`src/rtl/traffic_light_ctrl.sv`:
```
// traffic_light_ctrl: intersection phase sequencer.
// Each served direction runs green -> yellow -> all-red. Directions with no
// vehicle demand are skipped, and an emergency request can preempt service.
// All outputs are registered, and every state update happens on the rising clock edge.
module traffic_light_ctrl #(
    parameter int unsigned GREEN_CYCLES  = 8,
    parameter int unsigned YELLOW_CYCLES = 3,
    parameter int unsigned ALLRED_CYCLES = 2,
    parameter int unsigned CNT_W         = 8
) (
    input  logic       clk,
    input  logic       rst,
    input  logic [3:0] req,
    input  logic       emg_valid,
    input  logic [1:0] emg_dir,
    output logic [1:0] traffic_light,
    output logic       green,
    output logic       yellow
);

    typedef enum logic [1:0] {
        ST_ALL_RED,
        ST_GREEN,
        ST_YELLOW,
        ST_EMG_GREEN
    } state_t;

    // Counters are loaded with N-1 so that a phase lasts exactly N cycles.
    localparam logic [CNT_W-1:0] GREEN_LOAD  = CNT_W'(GREEN_CYCLES - 1);
    localparam logic [CNT_W-1:0] YELLOW_LOAD = CNT_W'(YELLOW_CYCLES - 1);
    localparam logic [CNT_W-1:0] ALLRED_LOAD = CNT_W'(ALLRED_CYCLES - 1);
    localparam logic [CNT_W-1:0] CNT_ONE     = CNT_W'(1);

    state_t           state_q, state_d;
    logic [CNT_W-1:0] cnt_q, cnt_d;
    logic [1:0]       traffic_light_q, traffic_light_d;
    logic             green_q, green_d;
    logic             yellow_q, yellow_d;

    // Round-robin pick: the first requesting direction after cur, wrapping back to cur.
    function automatic logic [1:0] pick_next(input logic [1:0] cur, input logic [3:0] r);
        logic [1:0] cand;
        logic [1:0] sel;
        logic       found;
        sel   = cur;
        found = 1'b0;
        cand  = cur;
        for (int k = 1; k <= 4; k++) begin
            cand = cur + 2'(k);
            if (!found && r[cand]) begin
                sel   = cand;
                found = 1'b1;
            end
        end
        return sel;
    endfunction

    // Next-state, phase counter and registered-output decode.
    always_comb begin
        // NOTE: every signal gets a default before the case, so no path can leave one unassigned and infer a latch.
        state_d         = state_q;
        cnt_d           = cnt_q;
        traffic_light_d = traffic_light_q;

        unique case (state_q)
            ST_ALL_RED: begin
                if (cnt_q != '0) begin
                    cnt_d = cnt_q - CNT_ONE;
                end else if (emg_valid) begin
                    state_d         = ST_EMG_GREEN;
                    traffic_light_d = emg_dir;
                end else if (|req) begin
                    state_d         = ST_GREEN;
                    traffic_light_d = pick_next(traffic_light_q, req);
                    cnt_d           = GREEN_LOAD;
                end
                // With no demand, stay expired and re-evaluate on the next cycle.
            end
            ST_GREEN: begin
                if (emg_valid && (emg_dir == traffic_light_q)) begin
                    // Same direction: convert to emergency green with no gap.
                    state_d = ST_EMG_GREEN;
                end else if (emg_valid || (cnt_q == '0)) begin
                    // Truncate the green for a conflicting emergency, or end it at expiry.
                    state_d = ST_YELLOW;
                    cnt_d   = YELLOW_LOAD;
                end else begin
                    cnt_d = cnt_q - CNT_ONE;
                end
            end
            ST_YELLOW: begin
                if (cnt_q == '0) begin
                    state_d = ST_ALL_RED;
                    cnt_d   = ALLRED_LOAD;
                end else begin
                    cnt_d = cnt_q - CNT_ONE;
                end
            end
            ST_EMG_GREEN: begin
                // Held for as long as the request stays up; emg_dir is not re-sampled here.
                if (!emg_valid) begin
                    state_d = ST_YELLOW;
                    cnt_d   = YELLOW_LOAD;
                end
            end
            default: begin
                state_d = ST_ALL_RED;
                cnt_d   = ALLRED_LOAD;
            end
        endcase

        green_d  = (state_d == ST_GREEN) || (state_d == ST_EMG_GREEN);
        yellow_d = (state_d == ST_YELLOW);
    end

    // State register with synchronous reset into a full all-red clearance.
    always_ff @(posedge clk) begin
        // NOTE: sequential state uses non-blocking assignments, so every flop samples its pre-edge value.
        if (rst) begin
            state_q         <= ST_ALL_RED;
            cnt_q           <= ALLRED_LOAD;
            traffic_light_q <= 2'd0;
            green_q         <= 1'b0;
            yellow_q        <= 1'b0;
        end else begin
            state_q         <= state_d;
            cnt_q           <= cnt_d;
            traffic_light_q <= traffic_light_d;
            green_q         <= green_d;
            yellow_q        <= yellow_d;
        end
    end

    assign traffic_light = traffic_light_q;
    assign green         = green_q;
    assign yellow        = yellow_q;

endmodule

```
`config.mk`:
```
export PLATFORM = asap7
export DESIGN_NAME = traffic_light_ctrl
export DESIGN_NICKNAME = d
export VERILOG_FILES = /design/src/rtl/traffic_light_ctrl.sv
export SDC_FILE = /design/constraint.sdc
export NUM_CORES = 1
export LEC_CHECK = 0
export BUFFER_PORTS_ARGS = -buffer_cell BUFx2_ASAP7_75t_R
export CAP_MARGIN = 40
export CORE_UTILIZATION = 57
export CORNER = WC
export DETAILED_ROUTE_END_ITERATION = 8
export HOLD_SLACK_MARGIN = 5.0
export PLACE_DENSITY = 0.8
export SLEW_MARGIN = 20
export SYNTH_ARGS = -nofsm -noshare
export SYNTH_HDL_FRONTEND = slang
export SYNTH_SLANG_ARGS = --single-unit
```
`constraint.sdc`:
```
# times in ps, capacitances in fF
create_clock -name clk -period 460 [get_ports clk]
set_clock_uncertainty 5 [all_clocks]
set_input_delay 92 -clock clk [delete_from_list [all_inputs] [get_ports clk]]
set_output_delay 92 -clock clk [all_outputs]
set_load 1 [all_outputs]
```
### After elaboration in Yosys (flattened, before gate mapping)

Cells that the tools add are included.

* register bits: 14
* input port bits: 9
* output and inout port bits: 4

* add/sub/neg operators: 4
* magnitude comparators: 4
* eq/ne operators: 12
* multiplexer cells: 45
* bitwise gates (word level): 1
* reductions and logical operators: 17

Operator list (number)
* $mux 8: 7
* $pmux 8 s4: 1
* $mux 2: 13
* $mux 1: 19
* $lt 2x3->1 const B: 4
* $bmux 1 s2: 4
* $eq 2x2->1 const B: 4
* $logic_not 8->1: 1
* $pmux 2 s4: 1
* $reduce_bool 8->1: 1
* $sub 8x1->8 const B: 1
* $ne 2x2->1 const B: 3
* $ne 3x3->1 const B: 2
* $reduce_and 5->1: 1
* $add 2x2->2 const B: 2
* $eq 2x1->1 const B: 2
* $logic_and 1x1->1: 4
* $reduce_and 4->1: 1
* $reduce_bool 4->1: 1
* $reduce_or 4->1: 1
* $logic_not 1->1: 3
* $add 2x1->2 const B: 1
* $eq 2x2->1: 1
* $logic_not 2->1: 1
* 3 further kinds: 4

### Logic depth before layout (Yosys ltp)

Gate-level depths: netlist of the first run.

* word-level depth: 27
* depth in mapped cells: 7
* mapped depth without buffers: 6

### Worst setup path before layout of the first run

No wires, ideal clock.

* path type: input port to flip-flop
* start point: input port req[1]
* end point: register traffic_light_q[0], in the netlist traffic_light[0]
* arrival: 361.8 ps
* required time: 425.0 ps
* setup slack: 63.2 ps
* stages on the path: 7
* path buffers: 1
* cell sequence: BUFx3 -> OR2x2 -> OA211x2 -> AO21x1 -> OA21x2 -> OR4x1 -> NAND2x1

* word-level cells in the longest chain between the ends: 25
* elaborated cells between the ends (all ways): 39

Ends and longest elaborated chain
* start: declaration: RTL line 13 `input logic [3:0] req,`
* $bmux 1 s2: RTL line 50 `if (!found && r[cand]) begin`
* $mux 1 (not written as such): RTL line 50
* $mux 1: RTL line 50
* $mux 1: RTL line 72 `end else if (|req) begin`
* $mux 1: RTL line 69 `end else if (emg_valid) begin`
* $mux 1: RTL line 67 `if (cnt_q != '0) begin`
* $mux 1: RTL line 65 `unique case (state_q)`
* $logic_not 1->1: RTL line 50
* (+9 left out)
* $mux 1: RTL line 72
* $mux 1: RTL line 69
* $mux 1: RTL line 67
* $mux 1: RTL line 65
* $logic_not 1->1: RTL line 50
* $logic_and 1x1->1: RTL line 50
* $ne 2x2->1 (no source line)
* $reduce_and 5->1 (no source line)
* end signal: assignment: RTL line 128 `traffic_light_q <= traffic_light_d;`
* end: declaration: RTL line 36 `logic [1:0] traffic_light_q, traffic_light_d;`

Parallel ways exist; a longest one is shown, timed or not. The select of a mux whose other input is x is not followed.
A chain may end at the register's enable or synchronous reset.

### Final worst setup path of the first run

* start point: register cnt_q[4]
* end point: register cnt_q[6]

* word-level cells in the longest chain between the ends: 5
* elaborated cells between the ends (all ways): 12

Ends and longest elaborated chain
* start: declaration: RTL line 35 `logic [CNT_W-1:0] cnt_q, cnt_d;`
* start signal: assignment: RTL line 127 `cnt_q <= cnt_d;`
* branches (longest 5 deep; another with $sub 8x1->8)

Parallel ways; which one is timed is not known. The select of a mux whose other input is x is not followed.

==> results.txt, run 1 <==
status - completed
H-tree depth - 1
clk sinks - 13
io pins - 13
Syn Inst Count - 122
worst endpoint data arrival time - 455 ps
Worst-Skew Late Latency - 64 ps
WP data required - 495 ps
final worst path period need - 421 ps
worst slew pin tran - 110 ps
I/O Buffers - 12
DRC - 0
Finish-stage setup viols - 0
Leak Pwr - 0.187 uW
post-CTS setup buffers - 0
Hold/Removal Path Class - in -> reg
CP Class - reg -> reg
final hold violation count - 0
register area share after synthesis - 0.263
Initial DRC Count - 25
area leader, netlist - DFFHQNx1
Synth async-reset ratio - 0
commonest cells in the netlist - 15 x INVx1, 14 x AO21x1, 13 x DFFHQNx1, 10 x NAND2x1, 9 x OA21x2
Clock transition at path regs - 40 ps
slew margin rel. - 0.656
unrepaired setup endpoints after global routing - false
M3 routed WL - 122 um
Total Wirelength - 249 um
Tot Pwr - 186 uW
DR vias - 1108
final slew viol count - 0
starting density of the core - 0.597
VDD IR max - 0.00439 V
number of synthesized register bits - 13
Synth cell types - 26
DRT Pass-1 Iters - 2
cts bufs inserted - 3
top post-synthesis cells by area - DFFHQNx1 26%, AO21x1 8.5%, AOI211x1 7.3%, OA21x2 6.4%, NAND2x1 6.1%
syn_area_per_cell - 0.118 um2
max-cap viol count - 0
Via density - 6.44
Die Height - 7.03 um
Die Width - 7.03 um
CTS Root Cell - BUFx2
Max FO, Critical Path - 9
pre-CTS WS - 40.3 ps
GRT Total Usage - 0.0675
CTS tree - done
n_diodes - 0
vias in the first global route - 1073
share of cells above drive strength 1 - 0.353
post-route antenna net violation count - 0
YS warnings - 1
WL M4 - 19 um
Rows - 18
RePlAce Congestion - 0.503
setup ws final - 39.2 ps
Pwr per Cell Area - 11300 nW/um2
M2 WL - 97 um
core area - 24.1 um2
number of fill cells - 142
Synth Net Count - 131
first-pass GRT wire length - 436 um
clk buf depth - 2
Layout area overhead - 14.6%
mapped cell area - 14.4 um2
Routed wire per std cell - 1.45 um
Final HPWL DP - 193 um
Total Neg Setup Slack - 0 ps
critical path startpoint category - flip-flop
Area after DPL - 16.1 um2
NumNets Final - 146
Worst setup EP type - flip-flop
post-cts sizing count - 0
fin area - 16.5 um2
count leader, synth - INVx1
Peak Freq - 2380 MHz
GR Overflow Total - 0
hold_buf cts - 0
Post-synth top flop - DFFHQNx1
share of the synthesized area in the top cell type - 0.263
die area - 49.4 um2
largest net degree at the start of global routing - 15
fin crit share - 0.915
==> cell families (layout without fill, tap and decap cells) <==
logic type / after synthesis / in the layout / share of synthesized area
AO/OA/AOI/OAI: 44 / 44 / 0.347
AND/OR/NAND/NOR: 40 / 40 / 0.262
buffers and inverters: 21 / 35 / 0.0820
flip-flops: 13 / 13 / 0.263
XOR/XNOR: 4 / 4 / 0.0455
==> sequential cells by signal, indices dropped and copies added (netlist names) <==
signal and flops:
green 1, yellow 1, state_q 1, traffic_light 2, cnt_q 8
==> cell type report <==
class	instances	area, um2	area share
timing repair buffer	15	1.09	0.0663
sequential	13	3.79	0.230
multi-input combinational	88	9.43	0.572
tap	36	1.05	0.0636
clock buffer	4	0.423	0.0256
inverter	16	0.714	0.0433
==> where the power goes <==
part | switching, uW | leakage, uW | internal [uW]
Clock | 9.27 | 0.00707 | 12.3
Sequential | 11.8 | 0.0351 | 46.3
Combinational | 50.0 | 0.145 | 56.1
Total | 71.0 | 0.187 | 115
==> metal layers <==
metal  up-vias  GRT usage  share of wire
M1         453          -              -
M2         593      0.144           0.39
M3          49      0.131           0.49
M4          13     0.0244          0.076
M5           0     0.0319          0.036
M6           0          0              0
M7           -          0              0
==> worst max-delay path, cell delays in order, from the launching register on <==
cell      delay [ps]
DFFHQNx1         109
AND5x2            72
AND4x2            62
AOI21x1           47
OA211x2           78
AOI211x1          22
==> cell usage in the layout (no fill, tap or decap), types with 2 or more instances in the layout <==
cell      instances
INVx1            15
AND3x1            8
OA211x2           6
BUFx2            18
OAI21x1           2
OR2x2             2
NOR2x1            8
AOI211x1          6
AND2x2            6
NAND2x1          10
XOR2x2            2
AO21x1           14
OR4x1             3
AOI21x1           4
OA21x2            9
DFFHQNx1         13
AO221x1           2
==> path summary, 6_finish.rpt <==
| check | startpoint | cells after the start | slack, ps | endpoint |
|---|---|---|---|---|
| setup / recovery | cnt_q[4] | 5 | 39 | cnt_q[6] |
| hold / removal | rst | 2 | 73 | cnt_q[3] |
| setup reg to reg | cnt_q[4] | 5 | 39 | cnt_q[6] |
| hold reg to reg | cnt_q[7] | 1 | 76 | cnt_q[7] |
==> per-stage QoR <==
stage | hold slack [ps] | cells | utilization
after floorplan | 73.6 | 122 | -
after global placement | 76.6 | 168 | 0.666
after detailed placement | 77.7 | 168 | 0.666
after CTS | 72.4 | 172 | 0.684
after global routing | 72.0 | 172 | 0.684
final | 72.9 | 172 | 0.684
No activity file was read; power rests on OpenSTA's default activity.
==> run 2: changes to the inputs <==
ABC_AREA = 1   (was not set)
BUFFER_PORTS_ARGS = -buffer_cell BUFx4_ASAP7_75t_R   (was -buffer_cell BUFx2_ASAP7_75t_R)
CORE_UTILIZATION = 30   (was 57)
PLACE_DENSITY = not set   (was 0.8)
==> results.txt, run 2 <==
register area share after synthesis - 0.219 (-0.0443)
vias in the first global route - 1123 (+4.7%)
area leader, netlist - DFFHQNx1
Top reg by flops - cnt_q
status - completed
DR vias - 1176 (+6.1%)
Worst-Skew Late Latency - 62 ps (-2 ps)
largest net degree at the start of global routing - 12 (-3)
Pwr per Cell Area - 11800 nW/um2 (+4.8%)
Synth async-reset ratio - 0 (unchanged)
Post-synth top flop - DFFHQNx1
DRC - 0 (unchanged)
worst path cell trace - BUFx6f -> AND2x2 -> NOR2x2 -> NOR2x1 -> NOR2x1 -> AND2x4 -> AOI21x1 -> OAI21x1 -> AOI21x1
final slew viol count - 0 (unchanged)
WP data required - 501 ps (+7 ps)
CP Launch Point - traffic_light[0]
Synth Net Count - 162 (+24%)
max incr delay on CP - 126 ps (+17 ps)
GRT Total Usage - 0.0390 (-0.0285)
VDD IR max - 0.00179 V (-59%)
mapped cell area - 17.3 um2 (+20%)
Rows - 27 (+9)
post-route antenna net violation count - 0 (unchanged)
Min Hold Slack - 61.4 ps (-11.5 ps)
Layout area overhead - 16.9%
Die Height - 9.60 um (+37%)
post-CTS setup buffers - 0 (unchanged)
Final HPWL DP - 231 um (+19%)
final worst path period need - 419 ps (-1.39 ps)
slew margin rel. - 0.663 (+0.00698)
Leak Pwr - 0.224 uW (+20%)
final hold violation count - 0 (unchanged)
worst endpoint data arrival time - 460 ps (+5 ps)
commonest non-fill, non-tap cell in the layout - NAND2x1
commonest cells in the netlist - 26 x NAND2x1, 23 x INVx1, 15 x AOI21x1, 15 x OAI21x1, 13 x DFFHQNx1
fin crit share - 0.912 (-0.00301)
Total Neg Setup Slack - 0 ps (unchanged)
YS warnings - 1 (unchanged)
critical path startpoint category - flip-flop
CP Class - reg -> reg
top post-synthesis cells by area - DFFHQNx1 22%, NAND2x1 13%, AOI21x1 10%, OAI21x1 10%, INVx1 5.8%
Final Util - 0.367 (-0.316)
critical path's slowest cell - DFFHQNx1
Synth cell types - 26 (unchanged)
Tot Pwr - 239 uW (+29%)
Finish-stage setup viols - 0 (unchanged)
number of fill cells - 272 (+92%)
Hold/Removal Path Class - in -> reg
RePlAce Congestion - 0.485 (-3.6%)
CTS tree - done
share of the synthesized area in the top cell type - 0.219 (-0.0443)
first-pass GRT wire length - 459 um (+5.3%)
DRT Pass-1 Iters - 2 (unchanged)
cts bufs inserted - 3 (unchanged)
Die Width - 9.60 um (+37%)
count leader, synth - NAND2x1
worst slew pin tran - 108 ps (-2.23 ps)
share of cells above drive strength 1 - 0.287 (-0.0655)
GR Overflow Total - 0 (unchanged)
Max FO, Critical Path - 8 (-1)
Critical R2R Launch - traffic_light[0]
n_diodes - 0 (unchanged)
die area - 92.1 um2 (+87%)
Via density - 5.32 (-17%)
core area - 55.1 um2 (+130%)
Routed wire per std cell - 1.21 um (-16%)
hold_buf cts - 0 (unchanged)
I/O Buffers - 12 (unchanged)
most frequent cells in the layout - 26 x NAND2x1, 23 x INVx1, 15 x OAI21x1, 15 x AOI21x1, 13 x DFFHQNx1
Peak Freq - 2380 MHz (+0.33%)
r2r setup slk - 41 ps (about the same)
max reg flops - 8 (unchanged)
hold_sp - rst
clk sinks - 13 (unchanged)
Syn Inst Count - 153 (+25%)
Worst setup EP type - flip-flop
Clock transition at path regs - 40 ps (about the same)
CTS Root Cell - BUFx2
post-cts sizing count - 0 (unchanged)
NumNets Final - 177 (+21%)
syn_area_per_cell - 0.113 um2 (-4.1%)
clk buf depth - 2 (unchanged)
starting density of the core - 0.314 (-0.282)
Initial DRC Count - 28 (+12%)
max-cap viol count - 0 (unchanged)
unrepaired setup endpoints after global routing - false
io pins - 13 (unchanged)
number of synthesized register bits - 13 (unchanged)
Total Wirelength - 268 um (+7.6%)
H-tree depth - 1 (unchanged)
[run 2: logic make-up (layout without fill, tap and decap cells)]
kind of cell / after synthesis / in the layout / synth area share
AOI/OAI and AO/OA: 38 / 38 / 0.248
xor gates and xnor gates: 6 / 6 / 0.0556
buffers and inverters: 35 / 49 / 0.109
DFF: 13 / 13 / 0.219
and+or+nand+nor: 61 / 61 / 0.369
[run 2: critical path, delay by kind of cell, from the launching register on]
kind	cells	cell delay [ps]
compound gates	3	78
buf+inv	1	54
flops	1	126
simple gates	5	138
[run 2: path summary, 6_finish.rpt]
check,to,cells after the start
min,traffic_light[0],2
min reg2reg,cnt_q[7],2
max,traffic_light[1],9
max reg2reg,traffic_light[1],9
[run 2: layer usage]
layer  routed length [um]  GRT usage  vias up
M7                      0          0        -
M4                     12    0.00867       11
M6                      0          0        0
M5                     11     0.0162        0
M2                    120     0.0884      628
M3                    123     0.0762       34
M1                      -          -      503
[run 2: through the flow]
| step | worst slack, ps | instances | instance area, um2 |
|---|---|---|---|
| floorplan | 71.2 | 153 | 17.3 |
| global placement | 43.2 | 217 | 20.0 |
| CTS | 39.4 | 221 | 20.3 |
| detailed placement | 39.5 | 217 | 20.0 |
| finish | 40.6 | 221 | 20.3 |
| global route | 22.5 | 221 | 20.3 |
[run 2: area by class of cell]
type / instances / area, um2 / share of cell area
sequential: 13 / 3.79 / 0.187
multi-input combinational: 105 / 11.6 / 0.575
clock buffer: 4 / 0.292 / 0.0144
inverter: 32 / 1.57 / 0.0778
timing repair buffer: 13 / 1.37 / 0.0677
tap: 54 / 1.57 / 0.0778
[run 2: power breakdown]
| group | switching (uW) | internal [uW] |
|---|---|---|
| logic | 96.1 | 68.2 |
| clock network | 8.89 | 6.86 |
| registers | 11.3 | 47.5 |
